### src/rtl/cam_ctrl.sv
// CAM controller: sequences READ / WRITE / SEARCH / WRITE_FREE commands onto an external CAM array.
// Optional free-slot allocation for WRITE_FREE is enabled by defining CAM_CTRL_WRITE_FREE_EN.
module cam_ctrl #(
   parameter int unsigned WIDTH      = 32,
   parameter int unsigned DEPTH      = 32,
   parameter int unsigned ADDR_WIDTH = 5
) (
   input  logic                     clk,
   input  logic                     reset,
   input  logic                     cmd_valid,
   output logic                     cmd_ready,
   input  logic [1:0]               cmd_op,
   input  logic [ADDR_WIDTH-1:0]    cmd_addr,
   input  logic [WIDTH-1:0]         cmd_data,
   output logic                     rsp_valid,
   input  logic                     rsp_ready,
   output logic [WIDTH-1:0]         rsp_data,
   output logic [ADDR_WIDTH-1:0]    rsp_index,
   output logic                     rsp_hit,
   output logic                     rsp_err,
   output logic [DEPTH-1:0]         write_enable_o,
   output logic [DEPTH-1:0]         read_enable_o,
   output logic                     search_enable_o,
   output logic [WIDTH-1:0]         write_data_o,
   output logic [WIDTH-1:0]         search_data_o,
   input  logic [DEPTH*WIDTH-1:0]   all_data_i,
   input  logic [DEPTH-1:0]         search_result_i,
   input  logic [DEPTH-1:0]         read_valid_i,
   output logic                     full_o
);

   localparam logic [1:0] IDLE    = 2'd0;
   localparam logic [1:0] ISSUE   = 2'd1;
   localparam logic [1:0] CAPTURE = 2'd2;
   localparam logic [1:0] RESP    = 2'd3;

   localparam logic [1:0] OP_READ   = 2'b00;
   localparam logic [1:0] OP_WRITE  = 2'b01;
   localparam logic [1:0] OP_SEARCH = 2'b10;
   localparam logic [1:0] OP_WFREE  = 2'b11;

   if (DEPTH != (2 ** ADDR_WIDTH)) begin : g_bad_depth
      $error("cam_ctrl: DEPTH must equal 2**ADDR_WIDTH");
   end

   logic [1:0]            state, state_nxt;
   logic [1:0]            op_q, op_nxt;
   logic [ADDR_WIDTH-1:0] addr_q, addr_nxt;
   logic [WIDTH-1:0]      data_q, data_nxt;
   logic                  refuse_q, refuse_nxt;
   logic [DEPTH-1:0]      occ, occ_nxt;

   logic                  cmd_ready_nxt, rsp_valid_nxt, rsp_hit_nxt, rsp_err_nxt;
   logic [WIDTH-1:0]      rsp_data_nxt, write_data_nxt, search_data_nxt;
   logic [ADDR_WIDTH-1:0] rsp_index_nxt;
   logic [DEPTH-1:0]      we_nxt, re_nxt;
   logic                  se_nxt;

   logic [DEPTH-1:0]      match;
   logic [ADDR_WIDTH-1:0] hit_idx;

   // Lowest occupied word whose array match flag is set.
   always_comb begin
      match   = search_result_i & occ;
      hit_idx = '0;
      for (int i = DEPTH - 1; i >= 0; i--) begin
         if (match[i]) hit_idx = ADDR_WIDTH'(i);
      end
   end

`ifdef CAM_CTRL_WRITE_FREE_EN
   logic [ADDR_WIDTH-1:0] free_idx;

   // Lowest unoccupied word, the allocation target for WRITE_FREE.
   always_comb begin
      free_idx = '0;
      for (int i = DEPTH - 1; i >= 0; i--) begin
         if (!occ[i]) free_idx = ADDR_WIDTH'(i);
      end
   end
`endif

   always_comb begin
      state_nxt       = state;
      op_nxt          = op_q;
      addr_nxt        = addr_q;
      data_nxt        = data_q;
      refuse_nxt      = refuse_q;
      occ_nxt         = occ;
      rsp_valid_nxt   = rsp_valid;
      rsp_data_nxt    = rsp_data;
      rsp_index_nxt   = rsp_index;
      rsp_hit_nxt     = rsp_hit;
      rsp_err_nxt     = rsp_err;
      write_data_nxt  = write_data_o;
      search_data_nxt = search_data_o;
      we_nxt          = '0;
      re_nxt          = '0;
      se_nxt          = 1'b0;

      case (state)
         IDLE: begin
            if (cmd_valid && cmd_ready) begin
               state_nxt  = ISSUE;
               op_nxt     = cmd_op;
               addr_nxt   = cmd_addr;
               data_nxt   = cmd_data;
               refuse_nxt = 1'b0;
               case (cmd_op)
                  OP_READ:   re_nxt = DEPTH'(1) << cmd_addr;
                  OP_WRITE: begin
                     we_nxt         = DEPTH'(1) << cmd_addr;
                     write_data_nxt = cmd_data;
                  end
                  OP_SEARCH: begin
                     se_nxt          = 1'b1;
                     search_data_nxt = cmd_data;
                  end
                  default: begin
`ifdef CAM_CTRL_WRITE_FREE_EN
                     if (&occ) begin
                        refuse_nxt = 1'b1;
                     end else begin
                        addr_nxt       = free_idx;
                        we_nxt         = DEPTH'(1) << free_idx;
                        write_data_nxt = cmd_data;
                     end
`else
                     refuse_nxt = 1'b1;
`endif
                  end
               endcase
            end
         end
         ISSUE: begin
            state_nxt = CAPTURE;
            re_nxt    = read_enable_o;
            se_nxt    = search_enable_o;
            if (op_q == OP_WRITE || (op_q == OP_WFREE && !refuse_q)) occ_nxt[addr_q] = 1'b1;
         end
         CAPTURE: begin
            state_nxt     = RESP;
            rsp_valid_nxt = 1'b1;
            rsp_data_nxt  = data_q;
            rsp_index_nxt = addr_q;
            rsp_hit_nxt   = 1'b0;
            rsp_err_nxt   = 1'b0;
            case (op_q)
               OP_READ: begin
                  rsp_data_nxt = all_data_i[WIDTH*addr_q +: WIDTH];
                  rsp_err_nxt  = !read_valid_i[addr_q] || !occ[addr_q];
               end
               OP_SEARCH: begin
                  rsp_hit_nxt   = |match;
                  rsp_index_nxt = hit_idx;
               end
               OP_WFREE: begin
                  rsp_err_nxt = refuse_q;
                  if (refuse_q) rsp_index_nxt = '0;
               end
               default: ;
            endcase
         end
         default: begin
            if (rsp_valid && rsp_ready) begin
               state_nxt     = IDLE;
               rsp_valid_nxt = 1'b0;
            end
         end
      endcase

      cmd_ready_nxt = (state_nxt == IDLE);
   end

   always_ff @(posedge clk) begin
      if (reset) begin
         state           <= IDLE;
         op_q            <= OP_READ;
         addr_q          <= '0;
         data_q          <= '0;
         refuse_q        <= 1'b0;
         occ             <= '0;
         cmd_ready       <= 1'b0;
         rsp_valid       <= 1'b0;
         rsp_data        <= '0;
         rsp_index       <= '0;
         rsp_hit         <= 1'b0;
         rsp_err         <= 1'b0;
         write_enable_o  <= '0;
         read_enable_o   <= '0;
         search_enable_o <= 1'b0;
         write_data_o    <= '0;
         search_data_o   <= '0;
      end else begin
         state           <= state_nxt;
         op_q            <= op_nxt;
         addr_q          <= addr_nxt;
         data_q          <= data_nxt;
         refuse_q        <= refuse_nxt;
         occ             <= occ_nxt;
         cmd_ready       <= cmd_ready_nxt;
         rsp_valid       <= rsp_valid_nxt;
         rsp_data        <= rsp_data_nxt;
         rsp_index       <= rsp_index_nxt;
         rsp_hit         <= rsp_hit_nxt;
         rsp_err         <= rsp_err_nxt;
         write_enable_o  <= we_nxt;
         read_enable_o   <= re_nxt;
         search_enable_o <= se_nxt;
         write_data_o    <= write_data_nxt;
         search_data_o   <= search_data_nxt;
      end
   end

`ifdef CAM_CTRL_WRITE_FREE_EN
   // Tracks occupancy on the same edge that occ changes.
   always_ff @(posedge clk) begin
      if (reset) full_o <= 1'b0;
      else       full_o <= &occ_nxt;
   end
`else
   assign full_o = 1'b0;
`endif

endmodule

### config.mk
export PLATFORM = asap7
export DESIGN_NAME = cam_ctrl
export DESIGN_NICKNAME = d
export VERILOG_FILES = /design/src/rtl/cam_ctrl.sv
export SDC_FILE = /design/constraint.sdc
export NUM_CORES = 1
export LEC_CHECK = 0
export BUFFER_PORTS_ARGS = -buffer_cell BUFx2_ASAP7_75t_R
export CORE_AREA = 2 2 42.2 42.4
export CORNER = TC
export CTS_BUF_LIST = BUFx4_ASAP7_75t_R BUFx8_ASAP7_75t_R BUFx16f_ASAP7_75t_R
export CTS_CLUSTER_SIZE = 14
export DETAILED_ROUTE_END_ITERATION = 12
export DIE_AREA = 0 0 44.2 44.4
export GPL_ROUTABILITY_DRIVEN = 0
export SLEW_MARGIN = 20
export SYNTH_ARGS = -nofsm -noshare
export SYNTH_HDL_FRONTEND = slang
export SYNTH_SLANG_ARGS = --single-unit
### constraint.sdc
# times in ps, capacitances in fF
create_clock -name clk -period 380 [get_ports clk]
set_input_delay 76 -clock clk [delete_from_list [all_inputs] [get_ports clk]]
set_output_delay 76 -clock clk [all_outputs]
set_load 1 [all_outputs]
### Yosys cells after proc, flatten, opt, wreduce, memory -nomap -nowiden

Cells that the tools add are included.

* input bits: 1131
* register bits: 244
* output and inout bits: 171

* mux-type cells: 55
* shift operators: 2
* bitwise gates (word level): 6
* equality and inequality tests: 7
* reduce and logical (&&, ||, !) cells: 23
* order comparisons: 2

Operator list (count)
* variable part select 1024 x 11 -> 32 bit: 1
* two-way mux 5 bit: 33
* two-way mux 32 bit: 3
* one-hot mux 32 bit (2 select lines): 1
* AND 32 bit: 1
* bitwise OR 32 bit: 1
* OR reduction 32 bit: 1
* << shifter 1 x 5 -> 32 bit, first input constant: 1
* binary-select mux 1 bit (select 5 bit): 2
* one-hot mux 5 bit (2 select lines): 1
* == test 2 bit, second input constant: 4
* logical NOT 2 bit: 4
* two-way mux 1 bit: 8
* == test 2 x 1 -> 1 bit, second input constant: 3
* less-than comparator 5 x 6 -> 1 bit, second input constant: 1
* one-hot mux 1 bit (2 select lines): 3
* one-hot mux 2 bit (3 select lines): 1
* AND reduction 2 bit: 3
* AND reduction 3 bit: 2
* demux 1 bit (select 5 bit): 1
* greater-or-equal comparator 5 x 1 -> 1 bit, second input constant: 1
* logical AND 1 bit: 4
* two-way mux 2 bit: 2
* inverter 1 bit: 4
* other kinds (6): 9

### Depth between registers and ports, before layout

Gate-level depths: netlist of the first run.

* word-level depth: 34
* depth in mapped cells: 12

### Worst setup path before layout of the first run

Ideal clock, no wire load.

* kind: register -> register
* start point: register addr_q[1]
* end point: register rsp_data[16]
* stages on the path, launching flop included: 12
* arrival: 331.1 ps
* setup slack: 28.8 ps
* setup time: 20.1 ps
* path through: DFFHQNx1 -> BUFx6f -> BUFx3 -> BUFx3 -> INVx1 -> BUFx2 -> OAI21x1 -> AO21x1 -> OA33x2 -> AO32x1 -> NAND2x1 -> OA211x2

* word-level cells in the longest chain between the ends: 2

Ends and longest elaborated chain
* start: declaration: RTL line 48 `logic [ADDR_WIDTH-1:0] addr_q, addr_nxt;`
* start signal: assignment: RTL line 197 `addr_q <= addr_nxt;`
* variable part select 1024 x 11 -> 32 bit: RTL line 150 `rsp_data_nxt = all_data_i[WIDTH*addr_q +: WIDTH];`
* two-way mux 32 bit: RTL line 148 `case (op_q)`
* end signal: assignment: RTL line 203 `rsp_data <= rsp_data_nxt;`
* end: declaration: RTL line 17 `output logic [WIDTH-1:0] rsp_data,`

Every way passes these cells.
A chain may end at the register's enable or synchronous reset.

### Worst setup path in the final report of the first run

* start point: register addr_q[1]
* end point: register rsp_err

* word-level cells in the longest chain between the ends: 5
* elaborated cells between the ends (all ways): 8
* classes of those cells: mux: 5; reduce/logical: 3

Ends and longest elaborated chain
* binary-select mux 1 bit (select 5 bit): RTL line 151 `rsp_err_nxt = !read_valid_i[addr_q] || !occ[addr_q];`
* two-way mux 1 bit (not written as such): RTL line 151
* logical NOT 1 bit: RTL line 151
* logical OR 1 bit (*): RTL line 151
* one-hot mux 1 bit (2 select lines) (*): RTL line 148
* end signal: assignment: RTL line 206 `rsp_err <= rsp_err_nxt;`
* end: declaration: RTL line 20 `output logic rsp_err,`

Every way passes the cells marked *; elsewhere a longest branch is shown, timed or not. The select of a mux whose other input is x is not followed.

==> run_results.csv, run 1 <==
group,metric,value,unit
cells_and_area,stdcell_area,466,sq um
cells_and_area,final_util,0.289,
routing,dr.pass1.iters,4,
routing,drt-m2-wl,7930,um
cts,cts_buffer_depth,3,
floorplanning,core_area,1610,sq um
hold_path,min_to,"state[0]$_SDFF_PP0_",
routing,dr_wl_m4,3830,um
cts,tritoncts,"done",
power_and_ir_drop,power.total,3190,uW
routing,postRouteAntennaNets,0,
logic_synthesis,avgSynthCellArea,0.100,sq um
floorplanning,dieArea,1960,sq um
power_and_ir_drop,total_leakage_power,0.467,uW
routing,vias,38600,
worst_setup_path,arrival,480,ps
global_route,grt_pass1_wl,28700,um
run_status,outcome,"finished with violations",
logic_synthesis,syn_area,335,sq um
timing,rsz0062_at_grt,"true",
hold_path,hold_depth,3,
worst_setup_path,r2r_start,"addr_q[1]$_SDFFE_PP0P_",
routing,drc,0,
power_and_ir_drop,max-vdd-ir-drop,0.00310,V
logic_synthesis,ys_ff_latch,244,
cts,numCtsBuffers,21,
logic_synthesis,synth_warnings,1,
timing,min_period,410,ps
floorplanning,die_w,44.2,um
global_route,grt_overflow_total,0,
timing,final-hold-violation-count,0,
cells_and_area,design.final.nets,5762,
floorplanning,start_util,0.208,
hold_path,hp-class,"primary input to register",
worst_setup_path,r2r_slack,-30,ps
timing,relSlewSlack,0.206,
hold_path,hold_start,"rsp_ready",
timing,setup_viol,31,
worst_setup_path,r2r-end,"rsp_err$_SDFFE_PP0P_",
logic_synthesis,synth_cell_type_count,34,
cts,hold_buffers,0,
cts,cts.clk_slew.worst_paths,17,ps
global_route,grt_pass1_vias,33700,
worst_setup_path,crit_required,450,ps
power_and_ir_drop,powerDensity,6840,nW/um^2
routing,m3_length,9220,um
routing,viasPerCell,7.68,
timing,fin_ws,-29.9,ps
worst_setup_path,cp_max_fo,24,
logic_synthesis,synth.net_count,4474,
place,pre_cts_ws,-55.6,ps
cells_and_area,layout-drive-gt1-share,0.543,
timing,fmax,2440,MHz
worst_setup_path,start_kind,"register",
place,port_buffers,1300,
floorplanning,dieHeight,44.4,um
cells_and_area,area_delta_synth_final,39.1,%
timing,drv_slew,0,
worst_setup_path,worstRegToRegCells,11,
timing,holdWs,15.3,ps
cts,clk_latency,97,ps
place,hpwlAfterDp,19800,um
worst_setup_path,crit_path_end_kind,"register",
logic_synthesis,ys.flop_type,"DFFHQNx1",
cts,htree_levels,1,
place,place_area,443,sq um
floorplanning,rows,149,
worst_setup_path,worst-setup-path-type,"register to register",
timing,period_share,1.08,
routing,drt_iter0_drc,979,
cells_and_area,insertedDiodeCount,0,
flow_run,drv_cap,0,
timing,worst_slew_pin_slew,254,ps
cts,clockRootBuffer,"BUFx8",
logic_synthesis,syn_inst,3343,
run_status,violations,"setup timing",
floorplanning,io_pins,1302,
global_route,grt_use_total,0.131,
logic_synthesis,async_flop_share,0,
routing,wl_per_cell,4.56,um
cts,clock-sinks,244,
timing,finalClockSkew,11.7,ps
global_route,grt_max_degree,69,
logic_synthesis,yosysSeqAreaShare,0.212,
routing,routed_wl,22900,um
cell families (layout without fill, tap and decap cells):
kind of cell,count (synthesis),in the layout,synth area share
compound gates,977,977,0.340
buf+inv,1056,2359,0.167
flops,244,244,0.212
other cells,1,1,0.000130
simple gates,1065,1065,0.281
layout by cell type (no fill, tap or decap), types with 11 or more instances in the layout:
cell type and count:
INVx1 753, AND3x1 47, BUFx16f 18, NOR2x1 45
BUFx4 20, NAND2x1 661, OAI21x1 14, AND2x2 47
OA21x2 45, OAI22x1 35, AND5x1 14, BUFx6f 74
OR2x2 48, BUFx3 112, OR3x1 155, AO21x1 94
AO32x1 11, OA33x2 59, BUFx12f 61, DFFHQNx1 240
AND4x1 11, OA211x2 677, BUFx2 1300
area by class of cell:
class | count | area, sq um
clock buffer | 36 | 7.98
clock inverter | 2 | 0.219
fill | 7901 | 1150
inverter | 757 | 33.3
multi-input combinational | 2042 | 210
sequential | 244 | 71.2
tap | 373 | 10.9
tie | 1 | 0.0437
timing repair buffer | 1564 | 133
power by group:
group          internal [uW]  switching, uW  total (uW)
Combinational            806            779        1590
Clock                    431            317         747
Sequential               824           32.6         857
Total                   2060           1130        3190
cells in the mapped netlist (10+ instances only):
cell type  instances  area (sq um)
NOR2x1            45          3.94
AO32x1            11          1.28
OAI21x1           14          1.63
BUFx3             38          3.32
AOI21x1           10          1.17
OR3x1            161          14.1
OR2x2             48          4.20
AND3x1            47          4.11
AND2x2            47          4.11
DFFHQNx1         244          71.2
OA33x2            59          8.60
INVx1            757          33.1
OAI22x1           35          5.10
NAND2x1          670          58.6
BUFx2            256          18.7
OA21x2            45          4.59
AO21x1            98          8.57
AND5x1            17          1.98
AND4x1            19          1.94
AO22x1            13          1.71
OA211x2          677          79.0
registers in the layout, indices dropped and copies added, names as in the netlist:
signal           flops
occ                 32
rsp_err              1
op_q                 2
search_data_o       32
write_enable_o      32
rsp_data            32
read_enable_o       32
rsp_valid            1
write_data_o        32
rsp_hit              1
cmd_ready            1
addr_q               5
rsp_index            5
search_enable_o      1
state                2
data_q              32
refuse_q             1
metal layers:
metal	GRT usage	vias up	part of all wire
M1	-	13800	-
M2	0.270	20200	0.35
M3	0.228	3717	0.40
M4	0.0928	828	0.17
M5	0.0585	20	0.080
M6	0.00249	8	0.0020
M7	0	-	0.00026
worst max path at each step:
stage                                     end  slack [ps]              startpoint
floorplan           rsp_data[16]$_SDFFE_PP0P_          29  addr_q[1]$_SDFFE_PP0P_
global placement    rsp_data[25]$_SDFFE_PP0P_         -56  addr_q[1]$_SDFFE_PP0P_
detailed placement  rsp_data[30]$_SDFFE_PP0P_         -56  addr_q[1]$_SDFFE_PP0P_
CTS                 rsp_data[25]$_SDFFE_PP0P_         -23  addr_q[1]$_SDFFE_PP0P_
global route        rsp_data[25]$_SDFFE_PP0P_         -38  addr_q[1]$_SDFFE_PP0P_
finish                   rsp_err$_SDFFE_PP0P_         -30  addr_q[1]$_SDFFE_PP0P_
per-stage QoR:
stage / setup TNS, ps / std cells
after floorplan: 0 / 3343
after detailed placement: -1030 / 4935
after CTS: -464 / 5014
after global routing: -898 / 5019
after global placement: -1076 / 4935
final: -668 / 5019
timing repair:
item                       in CTS  in global routing
gates cloned                   20                  7
setup buffers                  23                  0
gates resized for setup       146                 28
pin swaps                      58                 34
setup endpoints to repair      33                 33
worst max-delay path, cell delays in order (launching register included):
cell and delay [ps]:
DFFHQNx3 79, BUFx12f 26, BUFx3 27, BUFx12f 23, BUFx6f 29, NAND2x1 20, OA211x2 31, OA33x2 32
AND4x2 43, OAI21x1 10, OA211x2 33, AOI211x1 15
(Power assumes the default switching activity.)
==> inputs of run 2 (changes only) <==
SKIP_CTS_REPAIR_TIMING = 1   (was not set)
==> run_results.csv, run 2 (synthesis gave the netlist of run 1 again) <==
group,metric,value,unit
cells_and_area,layout_common_cells,"1301 x BUFx2, 753 x INVx1, 677 x OA211x2",
run_status,violations,"setup timing",
worst_setup_path,crit_path_end_kind,"register",
cts,numCtsBuffers,21,
floorplanning,start_util,0.208,
routing,dr.pass1.iters,5,
cells_and_area,multiInputGateArea,210,sq um
place,hpwlAfterDp,19800,um
routing,postRouteAntennaNets,0,
run_status,outcome,"finished with violations",
cells_and_area,layout-drive-gt1-share,0.542,
cts,cts.clk_slew.worst_paths,18,ps
worst_setup_path,cp_slowest_stage_delay,74,ps
timing,period_share,1.10,
worst_setup_path,worst-setup-path-type,"register to register",
floorplanning,core_area,1610,sq um
timing,finalClockSkew,12.0,ps
place,place_area,443,sq um
routing,routed_wl,22800,um
hold_path,hold_depth,3,
cells_and_area,final_util,0.288,
routing,viasPerCell,7.70,
cells_and_area,fillers,7946,
cts,tritoncts,"done",
timing,final-hold-violation-count,0,
routing,drc,0,
global_route,grt_use_total,0.129,
cells_and_area,area_delta_synth_final,38.4,%
place,port_buffers,1300,
timing,fin_ws,-36.8,ps
worst_setup_path,cp_max_fo,27,
cts,clk_latency,97,ps
timing,rsz0062_at_grt,"true",
timing,tns,-869,ps
timing,drv_slew,0,
floorplanning,dieHeight,44.4,um
power_and_ir_drop,powerDensity,6840,nW/um^2
worst_setup_path,worstRegToRegCells,11,
routing,drt_iter0_drc,1048,
worst_setup_path,cp_num_buf_inv,4,
worst_setup_path,crit_required,455,ps
floorplanning,io_pins,1302,
worst_setup_path,slowest_stage,"DFFHQNx3",
cells_and_area,final_common_cell,"BUFx2",
global_route,grt_pass1_vias,33300,
routing,wl_per_cell,4.55,um
cts,cts_buffer_depth,3,
worst_setup_path,arrival,491,ps
cells_and_area,insertedDiodeCount,0,
global_route,grt_overflow_total,0,
worst_setup_path,cp_top_family,"compound AO/OA/AOI/OAI gates",
timing,worst_slew_pin_slew,242,ps
cells_and_area,design.final.nets,5757,
hold_path,hp-class,"primary input to register",
timing,min_period,417,ps
timing,fmax,2400,MHz
cts,clockRootBuffer,"BUFx8",
floorplanning,rows,149,
routing,vias,38600,
floorplanning,dieArea,1960,sq um
timing,setup_viol,33,
cells_and_area,ff_latch_area,71.2,sq um
worst_setup_path,start_kind,"register",
cells_and_area,fin_cells,5014,
global_route,grt_max_degree,69,
worst_setup_path,cp_num_cells,11,
power_and_ir_drop,total_leakage_power,0.460,uW
place,pre_cts_ws,-55.6,ps
cts,clock-sinks,244,
cells_and_area,stdcell_area,464,sq um
worst_setup_path,path_cells,"BUFx12f -> BUFx6f -> BUFx10 -> BUFx4f -> OR2x2 -> OAI21x1 -> AO21x1 -> OA33x2 -> AO32x1 -> NAND2x1 -> OA211x2",
floorplanning,die_w,44.2,um
global_route,grt_pass1_wl,28300,um
timing,relSlewSlack,0.245,
cts,htree_levels,1,
place,dp_cells,4935,
flow_run,drv_cap,0,
power_and_ir_drop,max-vdd-ir-drop,0.00311,V
-- run 2: cell count changes in the layout (fill, tap and decap cells not counted), sizes merged --
cell / change
BUF: -5
-- run 2: layout make-up --
| type | count | area share |
|---|---|---|
| Tie cell | 1 | 0.0000942 |
| Sequential cell | 244 | 0.153 |
| Tap cell | 373 | 0.0234 |
| Clock inverter | 2 | 0.000471 |
| Clock buffer | 36 | 0.0172 |
| Timing Repair Buffer | 1559 | 0.282 |
| Multi-Input combinational cell | 2042 | 0.451 |
| Inverter | 757 | 0.0716 |
-- run 2: tightest hold or removal path, stage by stage --
cell	delay, ps
BUFx2	16
AO21x1	20
AOI21x1	9
-- run 2: worst paths after layout --
path	start	endpoint	slack [ps]
worst max-delay path	addr_q[1]$_SDFFE_PP0P_	rsp_data[31]$_SDFFE_PP0P_	-37
worst min-delay path	rsp_ready	state[0]$_SDFF_PP0_	15
worst max register to register	addr_q[1]$_SDFFE_PP0P_	rsp_data[31]$_SDFFE_PP0P_	-37
worst min register to register	occ[30]$_SDFFE_PP0P_	occ[30]$_SDFFE_PP0P_	54
-- run 2: where the power goes --
part           internal (uW)  leakage [uW]  switching, uW
combinational            792         0.394            775
clock                    431        0.0122            318
sequential               824        0.0541           32.8
-- run 2: layer usage --
layer	vias up	track usage	wire (um)
M7	-	0	0
M4	843	0.0909	3860
M2	20100	0.267	7940
M3	3807	0.225	9170
M5	20	0.0567	1810
M6	8	0.00221	28
M1	13800	-	-
-- run 2: per-stage QoR --
| stage | hold slack (ps) | total power, uW |
|---|---|---|
| CTS | 9.32 | 3100 |
| floorplan | 51.9 | 1780 |
| detailed placement | 54.3 | 2360 |
| finish | 15.0 | 3170 |
| global route | 11.9 | 3270 |
| global placement | 53.5 | 2360 |
